`src/rtl/ub_affine_loop_ctrl_if.sv`:
```
// ub_affine_loop_ctrl_if
// Control/status bundle between a unified-buffer port sequencer and its
// environment.
//   flush     : synchronous clear, abandons any pass in progress
//   start     : one-cycle pulse that begins a loop-nest pass
//   stall     : downstream hold (exists only when UB_CTRL_STALL_EN is defined)
//   en        : port enable, wired to the buffer's wen or ren
//   ctrl_vars : iteration vector, [0]=d0 (outer), [1]=d1, [2]=d2 (inner)
//   busy      : high from start acceptance through the last issue
//   done      : one-cycle pulse after the last issue
// Modports: master = environment driving start/flush, slave = the sequencer.
interface ub_affine_loop_ctrl_if;
  logic              flush;
  logic              start;
`ifdef UB_CTRL_STALL_EN
  logic              stall;
`endif
  logic              en;
  logic [2:0][15:0]  ctrl_vars;
  logic              busy;
  logic              done;

  modport master (
`ifdef UB_CTRL_STALL_EN
    output stall,
`endif
    output flush, start,
    input  en, ctrl_vars, busy, done
  );

  modport slave (
`ifdef UB_CTRL_STALL_EN
    input  stall,
`endif
    input  flush, start,
    output en, ctrl_vars, busy, done
  );
endinterface

```
`src/rtl/ub_affine_loop_ctrl.sv`:
```
// ub_affine_loop_ctrl
// Sequencer for one unified-buffer port. Walks a 3-deep affine loop nest
// (d0 outer, d1 middle, d2 inner), issuing one enable per iteration every II
// cycles after an optional START_DELAY idle window.
// Ports:
//   clk  : clock, all state on the rising edge
//   rst  : asynchronous active-high reset
//   bus  : ub_affine_loop_ctrl_if.slave (flush, start, [stall], en,
//          ctrl_vars, busy, done)
// Optional feature: define UB_CTRL_STALL_EN to add the stall input. While
// stall is high in DELAY/RUN the whole sequencer freezes and en is gated low.
//
// state | meaning
// IDLE  | waiting for start; done pulses here for one cycle after a pass
// DELAY | counting START_DELAY cycles before the first issue
// RUN   | issuing iterations, one every II cycles
module ub_affine_loop_ctrl #(
  parameter int EXT0        = 1,
  parameter int EXT1        = 62,
  parameter int EXT2        = 62,
  parameter int II          = 1,
  parameter int START_DELAY = 0
) (
  input logic                 clk,
  input logic                 rst,
  ub_affine_loop_ctrl_if.slave bus
);

  typedef enum logic [1:0] {IDLE, DELAY, RUN} state_t;

  localparam logic [15:0] L0     = 16'(EXT0 - 1);
  localparam logic [15:0] L1     = 16'(EXT1 - 1);
  localparam logic [15:0] L2     = 16'(EXT2 - 1);
  localparam logic [15:0] II_LD  = 16'(II - 1);
  localparam logic [15:0] DLY_LD = 16'((START_DELAY > 0) ? START_DELAY - 1 : 0);

  state_t      state;
  logic [15:0] dly_cnt;
  logic [15:0] ii_cnt;
  logic [15:0] d0, d1, d2;
  logic        en_q, busy_q, done_q;
  logic        is_last;
  logic        hold;

  // In RUN the vector only reaches the final tuple during its own issue
  // cycle, because the pass ends on the very next edge.
  assign is_last = (d0 == L0) && (d1 == L1) && (d2 == L2);

`ifdef UB_CTRL_STALL_EN
  assign hold   = bus.stall && (state != IDLE);
  assign bus.en = en_q & ~bus.stall;
`else
  assign hold   = 1'b0;
  assign bus.en = en_q;
`endif

  assign bus.ctrl_vars = {d2, d1, d0};
  assign bus.busy      = busy_q;
  assign bus.done      = done_q;

  always_ff @(posedge clk or posedge rst) begin
    if (rst) begin
      state   <= IDLE;
      dly_cnt <= '0;
      ii_cnt  <= '0;
      d0      <= '0;
      d1      <= '0;
      d2      <= '0;
      en_q    <= 1'b0;
      busy_q  <= 1'b0;
      done_q  <= 1'b0;
    end else if (bus.flush) begin
      state   <= IDLE;
      dly_cnt <= '0;
      ii_cnt  <= '0;
      d0      <= '0;
      d1      <= '0;
      d2      <= '0;
      en_q    <= 1'b0;
      busy_q  <= 1'b0;
      done_q  <= 1'b0;
    end else if (!hold) begin
      done_q <= 1'b0;
      case (state)
        IDLE: begin
          if (bus.start) begin
            busy_q <= 1'b1;
            if (START_DELAY > 0) begin
              state   <= DELAY;
              dly_cnt <= DLY_LD;
            end else begin
              // first iteration (0,0,0) issues on the acceptance edge
              state  <= RUN;
              en_q   <= 1'b1;
              ii_cnt <= II_LD;
            end
          end
        end
        DELAY: begin
          if (dly_cnt == '0) begin
            state  <= RUN;
            en_q   <= 1'b1;
            ii_cnt <= II_LD;
          end else begin
            dly_cnt <= dly_cnt - 16'd1;
          end
        end
        RUN: begin
          if (is_last) begin
            state  <= IDLE;
            en_q   <= 1'b0;
            busy_q <= 1'b0;
            done_q <= 1'b1;
            ii_cnt <= '0;
            d0     <= '0;
            d1     <= '0;
            d2     <= '0;
          end else if (ii_cnt == '0) begin
            en_q   <= 1'b1;
            ii_cnt <= II_LD;
            if (d2 == L2) begin
              d2 <= '0;
              if (d1 == L1) begin
                d1 <= '0;
                d0 <= d0 + 16'd1;
              end else begin
                d1 <= d1 + 16'd1;
              end
            end else begin
              d2 <= d2 + 16'd1;
            end
          end else begin
            en_q   <= 1'b0;
            ii_cnt <= ii_cnt - 16'd1;
          end
        end
        default: state <= IDLE;
      endcase
    end
  end

endmodule
```
`src/flat_wrapper.sv`:
```
// flat-port wrapper written by rule: the top's interface ports become plain ports
module ub_affine_loop_ctrl_flat 
#(
  parameter int EXT0        = 1,
  parameter int EXT1        = 62,
  parameter int EXT2        = 62,
  parameter int II          = 1,
  parameter int START_DELAY = 0
)
  (clk, rst, bus_flush, bus_start, bus_en, bus_ctrl_vars, bus_busy, bus_done);
  ub_affine_loop_ctrl_if bus_i ();
  input logic clk;
  input logic rst;
  input wire logic [$bits(bus_i.flush)-1:0] bus_flush;
  input wire logic [$bits(bus_i.start)-1:0] bus_start;
  output wire logic [$bits(bus_i.en)-1:0] bus_en;
  output wire logic [$bits(bus_i.ctrl_vars)-1:0] bus_ctrl_vars;
  output wire logic [$bits(bus_i.busy)-1:0] bus_busy;
  output wire logic [$bits(bus_i.done)-1:0] bus_done;
  assign bus_i.flush = bus_flush;
  assign bus_i.start = bus_start;
  assign bus_en = bus_i.en;
  assign bus_ctrl_vars = bus_i.ctrl_vars;
  assign bus_busy = bus_i.busy;
  assign bus_done = bus_i.done;
  ub_affine_loop_ctrl #(.EXT0(EXT0), .EXT1(EXT1), .EXT2(EXT2), .II(II), .START_DELAY(START_DELAY)) u_core (.clk(clk), .rst(rst), .bus(bus_i));
endmodule
```
`config.mk`:
```
export PLATFORM = asap7
export DESIGN_NAME = ub_affine_loop_ctrl_flat
export DESIGN_NICKNAME = d
export VERILOG_FILES = /design/src/rtl/ub_affine_loop_ctrl_if.sv /design/src/rtl/ub_affine_loop_ctrl.sv /design/src/flat_wrapper.sv
export SDC_FILE = /design/constraint.sdc
export NUM_CORES = 1
export LEC_CHECK = 0
export ABC_AREA = 1
export BUFFER_PORTS_ARGS = -buffer_cell BUFx2_ASAP7_75t_R
export CAP_MARGIN = 30
export CORE_MARGIN = 2.5
export CORE_UTILIZATION = 50
export CORNER = BC
export DETAILED_ROUTE_END_ITERATION = 10
export GPL_ROUTABILITY_DRIVEN = 0
export PLACE_DENSITY = 0.71
export SKIP_CTS_REPAIR_TIMING = 1
export SYNTH_ARGS = -nofsm -noshare
export SYNTH_HDL_FRONTEND = slang
export SYNTH_SLANG_ARGS = --single-unit
```
`constraint.sdc`:
```
# times in ps, capacitances in fF
create_clock -name clk -period 480 [get_ports clk]
set_clock_uncertainty 15 [all_clocks]
set_input_delay 120 -clock clk [delete_from_list [all_inputs] [get_ports clk]]
set_output_delay 120 -clock clk [all_outputs]
set_load 2 [all_outputs]
```
Yosys cells after proc, flatten, opt, wreduce, memory -nomap -nowiden
Cells that the tools add are included.

storage, ports and cells
  bits in registers = 85
  input port bits = 4
  output and inout port bits = 51
  logic and storage cells = 85

cells by class
  $add $sub $neg = 5
  equal/unequal tests = 8
  multiplexer cells = 43
  reduce and logical (&&, ||, !) cells = 20

operator list
  kind                                                                      number
  16-bit two-way mux                                                        25
  16-bit by 1-bit adder with 16-bit output (second input constant)          3
  16-bit zero test                                                          3
  16-bit case mux with 3 select lines                                       1
  16-bit by 6-bit == test with 1-bit output (second input constant)         2
  16-bit by 1-bit subtractor with 16-bit output (second input constant)     2
  3-bit AND reduction                                                       4
  3-bit nonzero test                                                        4
  1-bit two-way mux                                                         10
  2-bit two-way mux                                                         4
  3-bit by 2-bit inequality test with 1-bit output (second input constant)  2
  2-bit case mux with 3 select lines                                        1
  2-bit AND reduction                                                       2
  4-bit AND reduction                                                       1
  2-bit nonzero test                                                        2
  4-bit nonzero test                                                        1
  3-bit inequality test (second input constant)                             1
  1-bit case mux with 3 select lines                                        1
  2-bit by 1-bit == test with 1-bit output (second input constant)          1
  2-bit == test (second input constant)                                     1
  1-bit logical AND                                                         2
  2-bit zero test                                                           1
  2-bit inequality test (second input constant)                             1
  1-bit case mux with 2 select lines                                        1

Depth between registers and ports, before layout
Gate-level depths: netlist (run 1).

  depth in word-level cells = 7
  gate-level depth with buffers = 13
  gate-level depth less buffers = 12

Least setup slack after synthesis (run 1)
Ideal clock, no wire load.

  kind = input to register
  from = input bus_flush
  to = register u_core.ii_cnt[6]
  library setup time = 14.7 ps
  data arrival time = 293.4 ps
  data required time = 450.3 ps
  path slack = 156.9 ps
  cell stages on the path = 9
  buffers on the path = 2
  cell sequence = BUFx2 INVx1 AND3x1 BUFx2 INVx1 NAND2x1 NOR2x1 XOR2x2 AND2x2

on the way
  word-level cells in the longest chain between the ends = 2
  elaborated cells between the ends (all ways) = 5
  classes of those cells = 2 x eq/ne; 1 x mux; 2 x reduce/logical

ends and longest elaborated chain
  element                                                                                          RTL line                    text
  start: declaration                                                                               flat_wrapper.sv:14          input wire logic [$bits(bus_i.flush)-1:0] bus_flush;
  3-bit by 2-bit inequality test with 1-bit output (no source line), or another cell as far along  -
  3-bit AND reduction (no source line)                                                             -
  end signal: assignment                                                                           ub_affine_loop_ctrl.sv:134  ii_cnt <= ii_cnt - 16'd1;
  end: declaration                                                                                 ub_affine_loop_ctrl.sv:39   logic [15:0] ii_cnt;

Several ways; a longest one is shown, not always the timed one.
A chain may end at the register's enable or synchronous reset.

Final worst setup path (run 1)
  from = register u_core.ii_cnt[0]
  to = register u_core.d1[0]

on the way
  word-level cells in the longest chain between the ends = 3

ends and longest elaborated chain
  element                               RTL line                    text
  16-bit zero test                      ub_affine_loop_ctrl.sv:118  end else if (ii_cnt == '0) begin
  3-bit nonzero test (no source line)   -
  3-bit AND reduction (no source line)  -
  end signal: assignment                ub_affine_loop_ctrl.sv:127  d1 <= d1 + 16'd1;
  end: declaration                      ub_affine_loop_ctrl.sv:40   logic [15:0] d0, d1, d2;

Every way passes these cells.

==> results of run 1 <==
report_power, final:
part           internal, mW  switching, mW  leakage, nW  total (mW)
clock                0.0832         0.0805         1.42       0.164
sequential            0.186         0.0436         6.81       0.230
combinational         0.181          0.265         35.9       0.446
total                 0.450          0.389         44.1       0.840
layout make-up:
type / instances / area [um^2]
sequential: 67 / 25.4
tap: 88 / 2.57
inverter: 82 / 3.70
clock buffer: 13 / 1.57
multi-input combinational: 411 / 43.6
timing repair buffer: 59 / 4.67
tie: 67 / 2.93
clock inverter: 3 / 0.233
fill: 773 / 59.7
worst max-delay path by stage:
stage / start / to / slack (ps)
final: u_core.ii_cnt[0] / u_core.d1[0] / 149
after global routing: u_core.ii_cnt[0] / u_core.d1[0] / 129
after CTS: u_core.ii_cnt[0] / u_core.d1[15] / 148
after detailed placement: bus_flush / u_core.d0[14] / 111
after global placement: bus_flush / u_core.d0[14] / 115
after floorplan: bus_flush / u_core.ii_cnt[6] / 157
stage by stage:
step,area [um^2],setup slack (ps),hold WS (ps)
after detailed placement,82.9,111,26.2
after global routing,84.7,129,29.0
final,84.7,149,26.3
after global placement,82.6,115,26.3
after CTS,84.7,148,26.4
after floorplan,77.3,157,24.2
sequential cells by signal, indices dropped and copies added, names as in the netlist:
signal and flops:
u_core.d0 16, u_core.d1 16, u_core.d2 16, u_core.ii_cnt 16, u_core.bus.busy 1, u_core.bus.done 1
u_core.bus.en 1
logic make-up (layout without fill, tap and decap cells):
family          count (synthesis)  in the layout  synth area share (%)
simple gates                  317            317                  43.3
buf+inv                       100            157                  7.23
compound gates                 72             72                  10.6
flops                          67             67                  34.1
xor+xnor                       22             22                  4.74
other cells                     1             67                0.0588
metal layers:
layer | up-vias | part of all wire (%) | track usage [%]
M1 | 1952 | - | -
M2 | 2662 | 40 | 12.9
M3 | 183 | 50 | 11.4
M4 | 45 | 7.1 | 1.85
M5 | 2 | 2.6 | 1.60
M6 | 0 | 0 | 0
M7 | - | 0 | 0
cells in the final DEF (no fill, tap or decap), types with 5 or more instances in the layout:
cell,count
AND2x2,27
INVx1,76
NAND3x1,35
OAI21x1,22
XNOR2x2,5
DFFASRHQNx1,67
TIEHIx1,67
NOR2x1,84
XOR2x2,17
NAND2x1,116
NAND2x2,23
AND3x1,18
AO21x1,22
AOI21x1,14
OA21x2,8
BUFx4,9
BUFx2,55
==> run metrics, run 1 <==
Worst-path clk slew=17 ps; GRT overflow=0; CP Capture Type=register; WL M2=553 um; Critical Path AT=350 ps; RSZ-0062 raised after global routing=false; hold crit path type=register to register; Hold Path Depth=1; Pleak=44.1 nW; final hold viol count=0; r2r worst-path depth=10; Layout Area Growth over Synthesis=13.8%; Rows=44; CP max stage cell=DFFASRHQNx1; antenna viol nets, final=0; FF+latch count, synth=67; Routed M3 length=683 um; area leader, netlist=DFFASRHQNx1; YS warnings=1; Final TNS setup=0 ps; most frequent CP cell=NAND2x2; hpwl dp=1030 um; M4 WL=98 um; worst r2r src=u_core.ii_cnt[0]; DR WL/cell=1.74 um; Ant. Diodes=0; Hold Path Sink=u_core.ii_cnt[15]; largest net degree at the start of global routing=55; HP Start=u_core.ii_cnt[15]; Critical Path Start Type=register; Final min period=331 ps; CP Class=register to register; Max-Cap Viols=0; drt pass-1 iters=3; Core Util, Final=58.7%; share of cells above drive strength 1=23.6%; cell with the most instances after synthesis=NAND2x1; CTS max path bufs=2; Buf+Inv Stages, Crit Path=2; Worst Path Required=498 ps; top-area cell type share of the netlist area=34.1%; Power per Cell Area=9920 mW/mm^2; Vias/cell=slightly above 6; worst r2r dst=u_core.d1[0]; CP cell instances=NAND2x2 -> NOR2x1 -> NAND2x2 -> NOR2x1 -> AOI21x1 -> AOI21x1 -> BUFx6f -> NAND2x2 -> INVx1 -> OAI21x1; Ports=55; ranking of synthesized cells by area=DFFASRHQNx1 (34%), NAND2x1 (14%), NOR2x1 (9.9%); Worst Path Max Fanout=54; Power Total=0.840 mW; Core ar.=144 um^2; sequential area share after synthesis=34.1%; outcome=completed; Syn Area/Cell=0.129 um^2; setup violators final=0; Peak VDD IR=3.29 mV; cell area after synthesis=about 74 um^2; CTS tree=done; DR vias=4,844; Initial Utilization=51.6%; routed wire length=1370 um; Slowest Stage Delay on Critical Path=53 ps; drt initial violations=92; Worst slew margin=58.0%; Async S/R FF share, synth=100%; die width=17.2 um; clock tree sinks=67; post-synth cell types=30; fmax=3.02 GHz; nets=701; Crit path max-delay family=simple AND/OR/NAND/NOR gates; first-pass GRT wire length=2230 um; crit share post-route=between 60% and 70%; Worst-Skew Late Latency=47 ps; ys flop type=DFFASRHQNx1; Slew @ Worst Pin=roughly 130 ps; vias in the first global route=4,568; WP depth=10; FF-to-FF setup slack=between 100 and 150 ps; clock buffer count from CTS=9; DRC=0; Root Driver=BUFx4; DP Cell Count=774; die span in y=17.2 um; non-filler cells, final=790; Final Max Tran Viols=0; Global Route Usage Sum=around 5.7%; die area=296 um^2; port buffer count=between 50 and 60; Syn Inst Count=~580; synth cell count leaders=NAND2x1 (116), NOR2x1 (84), INVx1 (77); H-tree depth=3
Note: power is estimated with default switching activity, not from simulation.
==> run 2: changes to the inputs <==
==> constraint.sdc (replaced) <==
# times in ps, capacitances in fF
create_clock -name clk -period 320 [get_ports clk]
set_clock_uncertainty 15 [all_clocks]
set_input_delay 80 -clock clk [delete_from_list [all_inputs] [get_ports clk]]
set_output_delay 80 -clock clk [all_outputs]
set_load 2 [all_outputs]
==> run 2 against run 1 <==
Net effect: sequential share of layout area shrank 0.18 points; clock-buffer cell count grew 1; via count increased by 1.5%; final cell count rose by 0.89%; core utilization grew 0.36 points; register-to-register slack got worse by 120 ps.
==> run metrics, run 2 (synthesis results as in run 1) <==
DP Cell Count=781 (was 774); Global Route Usage Sum=5.94% (was 5.73%); commonest cells after routing, fill and taps aside=NAND2x1 (116), NOR2x1 (84), INVx1 (76) (unchanged); most frequent CP cell=NOR2x1 (was NAND2x2); Slowest Stage Delay on Critical Path=52 ps (was 53 ps); Worst Path Max Fanout=29 (was 54); CP max stage cell=DFFASRHQNx1 (unchanged); port buffer count=54 (unchanged); Internal Power=0.694 mW (was 0.450 mW); CTS max path bufs=2 (unchanged); Worst slew margin=59.2% (was 58.0%); Vias/cell=6.17 (was 6.13); Max-Cap Viols=0 (unchanged); Ant. Diodes=0 (unchanged); vias in the first global route=4,821 (was 4,568); share of total power in sequential cells=26.4% (was 27.3%); clock tree sinks=67 (unchanged); die area=296 um^2 (unchanged); die span in y=17.2 um (unchanged); Sw Share=46.1% (was 46.4%); Core ar.=144 um^2 (unchanged); Root Driver=BUFx4 (unchanged); RSZ-0062 raised after global routing=false (unchanged); GRT overflow=0 (unchanged); Rows=44 (unchanged); WHS=26.9 ps (was 26.3 ps); Final Max Tran Viols=0 (unchanged); Power per Cell Area=15,100 mW/mm^2 (was 9920 mW/mm^2); final instance area=85.2 um^2 (was 84.7 um^2); crit share post-route=91.4% (was 69.0%); routed wire length=1400 um (was 1370 um); Critical Path AT=311 ps (was 350 ps); share of cells above drive strength 1=24.4% (was 23.6%); DR vias=4,918 (was 4,844); Final TNS setup=0 ps (unchanged); clock buffer count from CTS=9 (unchanged); drt initial violations=99 (was 92); smallest setup slack after layout=27.5 ps (was 149 ps); Power Total=1.29 mW (was 0.840 mW); die width=17.2 um (unchanged); setup violators final=0 (unchanged); Final min period=293 ps (was 331 ps); non-filler cells, final=797 (was 790); Layout Area Growth over Synthesis=14.5% (was 13.8%); clock power share=19.9% (was 19.5%); Initial Utilization=51.6% (unchanged); Peak VDD IR=5.72 mV (was 3.29 mV); fmax=3.42 GHz (was 3.02 GHz); Worst-Skew Late Latency=47 ps (about the same); CP Capture Type=register (unchanged); Pleak=44.6 nW (was 44.1 nW); net switching power figure=0.592 mW (was 0.389 mW); Ports=55 (unchanged); DR WL/cell=1.76 um (was 1.74 um); outcome=completed (unchanged); Core Util, Final=59.0% (was 58.7%); DP Worst Slack=40.0 ps (was 111 ps); DRC=0 (unchanged); Worst Path Required=338 ps (was 498 ps); Worst-path clk slew=16 ps (was 17 ps); first-pass GRT wire length=2350 um (was 2230 um); largest net degree at the start of global routing=37 (was 55); HP Start=u_core.ii_cnt[15] (unchanged); CP cell instances=NAND2x2 -> NOR2x1 -> NAND2x2 -> NOR2x1 -> AOI21x1 -> AOI21x1 -> BUFx3 -> NOR2x1 -> INVx1 -> OAI21x1 (was NAND2x2 -> NOR2x1 -> NAND2x2 -> NOR2x1 -> AOI21x1 -> AOI21x1 -> BUFx6f -> NAND2x2 -> INVx1 -> OAI21x1); commonest non-fill, non-tap cell in the layout=NAND2x1 (unchanged); final hold viol count=0 (unchanged); hpwl dp=1050 um (was 1030 um); worst r2r src=u_core.ii_cnt[0] (unchanged); drt pass-1 iters=4 (was 3); nets=708 (was 701); CP Class=register to register (unchanged); Slew @ Worst Pin=131 ps (was 134 ps); H-tree depth=3 (unchanged); CTS tree=done (unchanged); Comb pwr share=53.7% (was 53.2%); Critical Path Start Type=register (unchanged); CP Launch Point=u_core.ii_cnt[0] (unchanged); antenna viol nets, final=0 (unchanged); Post-DP Area=83.3 um^2 (was 82.9 um^2); hold crit path type=register to register (unchanged)
==> run 2: cell count changes in the layout (fill, tap and decap cells not counted), sizes merged <==
cell  change
BUF       +8
INV       -1
==> run 2: power by group through the flow <==
stage	Sequential, mW	Combinational, mW	Clock [mW]
after floorplan	0.332	0.642	0
after global placement	0.344	0.688	0
after detailed placement	0.346	0.692	0
after CTS	0.340	0.695	0.261
after global routing	0.342	0.727	0.270
final	0.339	0.690	0.256
==> run 2: final timing paths <==
path | slack, ps | to | cells past startpoint
worst max-delay path | 27 | u_core.d2[15] | 10
worst min-delay path | 27 | u_core.ii_cnt[15] | 1
worst max register to register | 27 | u_core.d2[15] | 10
worst min register to register | 27 | u_core.ii_cnt[15] | 1
max in group asynchronous | 173 | u_core.d0[9] | 3
min in group asynchronous | 30 | u_core.d2[10] | 2
==> run 2: final cells by class <==
type | count | area [um^2]
Clock buffer | 14 | 1.71
Sequential cell | 67 | 25.4
Tap cell | 88 | 2.57
Tie cell | 67 | 2.93
Fill cell | 806 | 59.1
Clock inverter | 2 | 0.190
Timing Repair Buffer | 66 | 5.10
Multi-Input combinational cell | 411 | 43.6
Inverter | 82 | 3.70
==> run 2: worst max-delay path: cells and delay by family, from the launching register on <==
family / cells / cell delay (ps)
simple gates: 5 / 88
flops: 1 / 52
buf+inv: 2 / 45
compound gates: 3 / 53
==> run 2: routing by layer <==
metal | routed length [um] | up-vias | GRT usage (%)
M7 | 0 | - | 0
M6 | 0 | 0 | 0
M5 | 30 | 0 | 1.52
M4 | 105 | 41 | 1.80
M3 | 718 | 185 | 12.2
M2 | 546 | 2726 | 13.2
M1 | - | 1966 | -
==> run 3: changes to the inputs <==
--- a/config.mk
+++ b/config.mk
@@ -14,6 +14,7 @@
 export DETAILED_ROUTE_END_ITERATION = 10
 export GPL_ROUTABILITY_DRIVEN = 0
 export PLACE_DENSITY = 0.71
+export REMOVE_ABC_BUFFERS = 1
 export SKIP_CTS_REPAIR_TIMING = 1
 export SYNTH_ARGS = -nofsm -noshare
 export SYNTH_HDL_FRONTEND = slang
==> run 3 against run 2 <==
Net effect: clock-buffer cell count decreased by 2; final cell count decreased by 0.25%; clock power decreased by 5%; core utilization decreased by 0.16 points; sequential share of layout area increased by 0.082 points; largest power group unchanged; register-to-register slack about the same; critical endpoint is now u_core.d2[3].
==> run metrics, run 3 (synthesis results as in run 1) <==
commonest non-fill, non-tap cell in the layout=NAND2x1 (unchanged); Slowest Stage Delay on Critical Path=53 ps (was 52 ps); CP cell instances=NAND2x2 -> NOR2x1 -> NAND2x2 -> NOR2x1 -> AOI21x1 -> AOI21x1 -> BUFx3 -> NOR2x1 -> AO21x1 (was NAND2x2 -> NOR2x1 -> NAND2x2 -> NOR2x1 -> AOI21x1 -> AOI21x1 -> BUFx3 -> NOR2x1 -> INVx1 -> OAI21x1); drt initial violations=54 (was 99); Worst slew margin=66.6% (was 59.2%); die span in y=17.2 um (unchanged); hpwl dp=1070 um (was 1050 um); Ports=55 (unchanged); H-tree depth=3 (unchanged); FF-to-FF setup slack=29 ps (was 27 ps); DR vias=4,947 (was 4,918); antenna viol nets, final=0 (unchanged); fmax=3.44 GHz (was 3.42 GHz); most frequent CP cell=NOR2x1 (unchanged); Initial Utilization=51.6% (unchanged); Core ar.=144 um^2 (unchanged); HP Start=u_core.ii_cnt[15] (unchanged); final hold viol count=0 (unchanged); Final Max Tran Viols=0 (unchanged); GRT overflow=0 (unchanged); net switching power figure=0.590 mW (was 0.592 mW); Pleak=44.4 nW (was 44.6 nW); largest net degree at the start of global routing=37 (unchanged); crit share post-route=91.0% (was 91.4%); Hold Path Sink=u_core.ii_cnt[15] (unchanged); Max-Cap Viols=0 (unchanged); worst r2r dst=u_core.d2[3] (was u_core.d2[15]); clock power share=19.1% (was 19.9%); commonest cells after routing, fill and taps aside=NAND2x1 (116), NOR2x1 (84), INVx1 (76) (unchanged); Power per Cell Area=14,900 mW/mm^2 (was 15,100 mW/mm^2); CTS max path bufs=2 (unchanged); r2r worst-path depth=9 (was 10); Root Driver=BUFx4 (unchanged); Critical Path Start Type=register (unchanged); share of cells above drive strength 1=24.2% (was 24.4%); smallest setup slack after layout=28.9 ps (was 27.5 ps); Peak VDD IR=5.44 mV (was 5.72 mV); Hold Path Depth=1 (unchanged); Worst Path Max Fanout=30 (was 29); Rows=44 (unchanged); clock tree sinks=67 (unchanged); WHS=27.7 ps (was 26.9 ps); Final min period=291 ps (was 293 ps); outcome=completed (unchanged); CP max stage cell=DFFASRHQNx1 (unchanged); vias in the first global route=4,690 (was 4,821); DP Worst Slack=36.0 ps (was 40.0 ps); Comb pwr share=54.1% (was 53.7%); CP Class=register to register (unchanged); Worst-Skew Late Latency=47 ps (about the same); CTS tree=done (unchanged); Global Route Usage Sum=5.89% (was 5.94%); RSZ-0062 raised after global routing=false (unchanged); share of total power in sequential cells=26.8% (was 26.4%); Buf+Inv Stages, Crit Path=1 (was 2); Crit path max-delay family=simple AND/OR/NAND/NOR gates (unchanged); die width=17.2 um (unchanged); Vias/cell=6.22 (was 6.17); die area=296 um^2 (unchanged); routed wire length=1390 um (was 1400 um); Ant. Diodes=0 (unchanged); setup violators final=0 (unchanged); drt pass-1 iters=5 (was 4); Critical Path AT=310 ps (was 311 ps); Sw Share=46.5% (was 46.1%); number of fill cells=839 (was 806); nets=707 (was 708); Internal Power=0.679 mW (was 0.694 mW); port buffer count=54 (unchanged); Worst Path Required=339 ps (was 338 ps); DRC=0 (unchanged); hold crit path type=register to register (unchanged); worst r2r src=u_core.ii_cnt[0] (unchanged); first-pass GRT wire length=2300 um (was 2350 um); clock buffer count from CTS=9 (unchanged); Layout Area Growth over Synthesis=14.2% (was 14.5%); DR WL/cell=1.74 um (was 1.76 um); CP Capture Type=register (unchanged); Slew @ Worst Pin=107 ps (was 131 ps); Worst-path clk slew=17 ps (was 16 ps)
==> run 3: worst register-to-register path, stage delays in order, from the launching register on <==
cell         delay (ps)
DFFASRHQNx1          53
NAND2x2              18
NOR2x1               23
NAND2x2              18
NOR2x1               14
AOI21x1              21
AOI21x1              29
BUFx3                40
NOR2x1               32
AO21x1               14
==> run 3: worst max-delay path by stage <==
stage	startpoint	endpoint	slack, ps	cells past startpoint
final	u_core.ii_cnt[0]	u_core.d2[3]	29	9
after global routing	u_core.ii_cnt[0]	u_core.d2[3]	18	9
after CTS	u_core.ii_cnt[0]	u_core.d2[14]	33	10
after detailed placement	bus_flush	u_core.ii_cnt[6]	36	8
after global placement	u_core.ii_cnt[0]	u_core.d2[14]	40	10
after floorplan	u_core.d2[0]	u_core.d0[14]	-138	10
==> run 3: through the flow <==
| step | utilization [%] | instance area (um^2) | cells | setup TNS [ps] | power, mW |
|---|---|---|---|---|---|
| finish | 58.9 | 85.0 | 795 | 0 | 1.27 |
| global route | 58.9 | 85.0 | 795 | 0 | 1.32 |
| CTS | 58.9 | 85.0 | 795 | 0 | 1.28 |
| detailed placement | 57.7 | 83.2 | 780 | 0 | 1.04 |
| global placement | 57.7 | 83.2 | 780 | 0 | 1.03 |
| floorplan | - | 75.6 | 627 | -4565 | 0.937 |
==> run 3: power by group through the flow <==
stage	registers, mW	logic, mW	clock network [mW]
after floorplan	0.344	0.592	0
after global placement	0.345	0.686	0
after detailed placement	0.345	0.691	0
after CTS	0.340	0.693	0.244
after global routing	0.344	0.723	0.254
final	0.340	0.687	0.242
==> run 3: area by class of cell <==
class | count | area, um^2 | share of cell area, %
clock inverters | 3 | 0.248 | 0.292
clock buffers | 12 | 1.50 | 1.77
flip-flops and latches | 67 | 25.4 | 29.9
well taps | 88 | 2.57 | 3.02
multi-input cells | 411 | 43.6 | 51.3
tie cells | 67 | 2.93 | 3.45
inverters | 82 | 3.70 | 4.36
repair buffers | 65 | 5.02 | 5.90
==> run 3: routing by layer <==
layer  up-vias  GRT usage (%)  wire [um]
M1        1963              -          -
M2        2728           13.1        551
M3         213           11.7        684
M4          43           2.02        117
M5           0           1.71         33
M6           0              0          0
M7           -              0          0
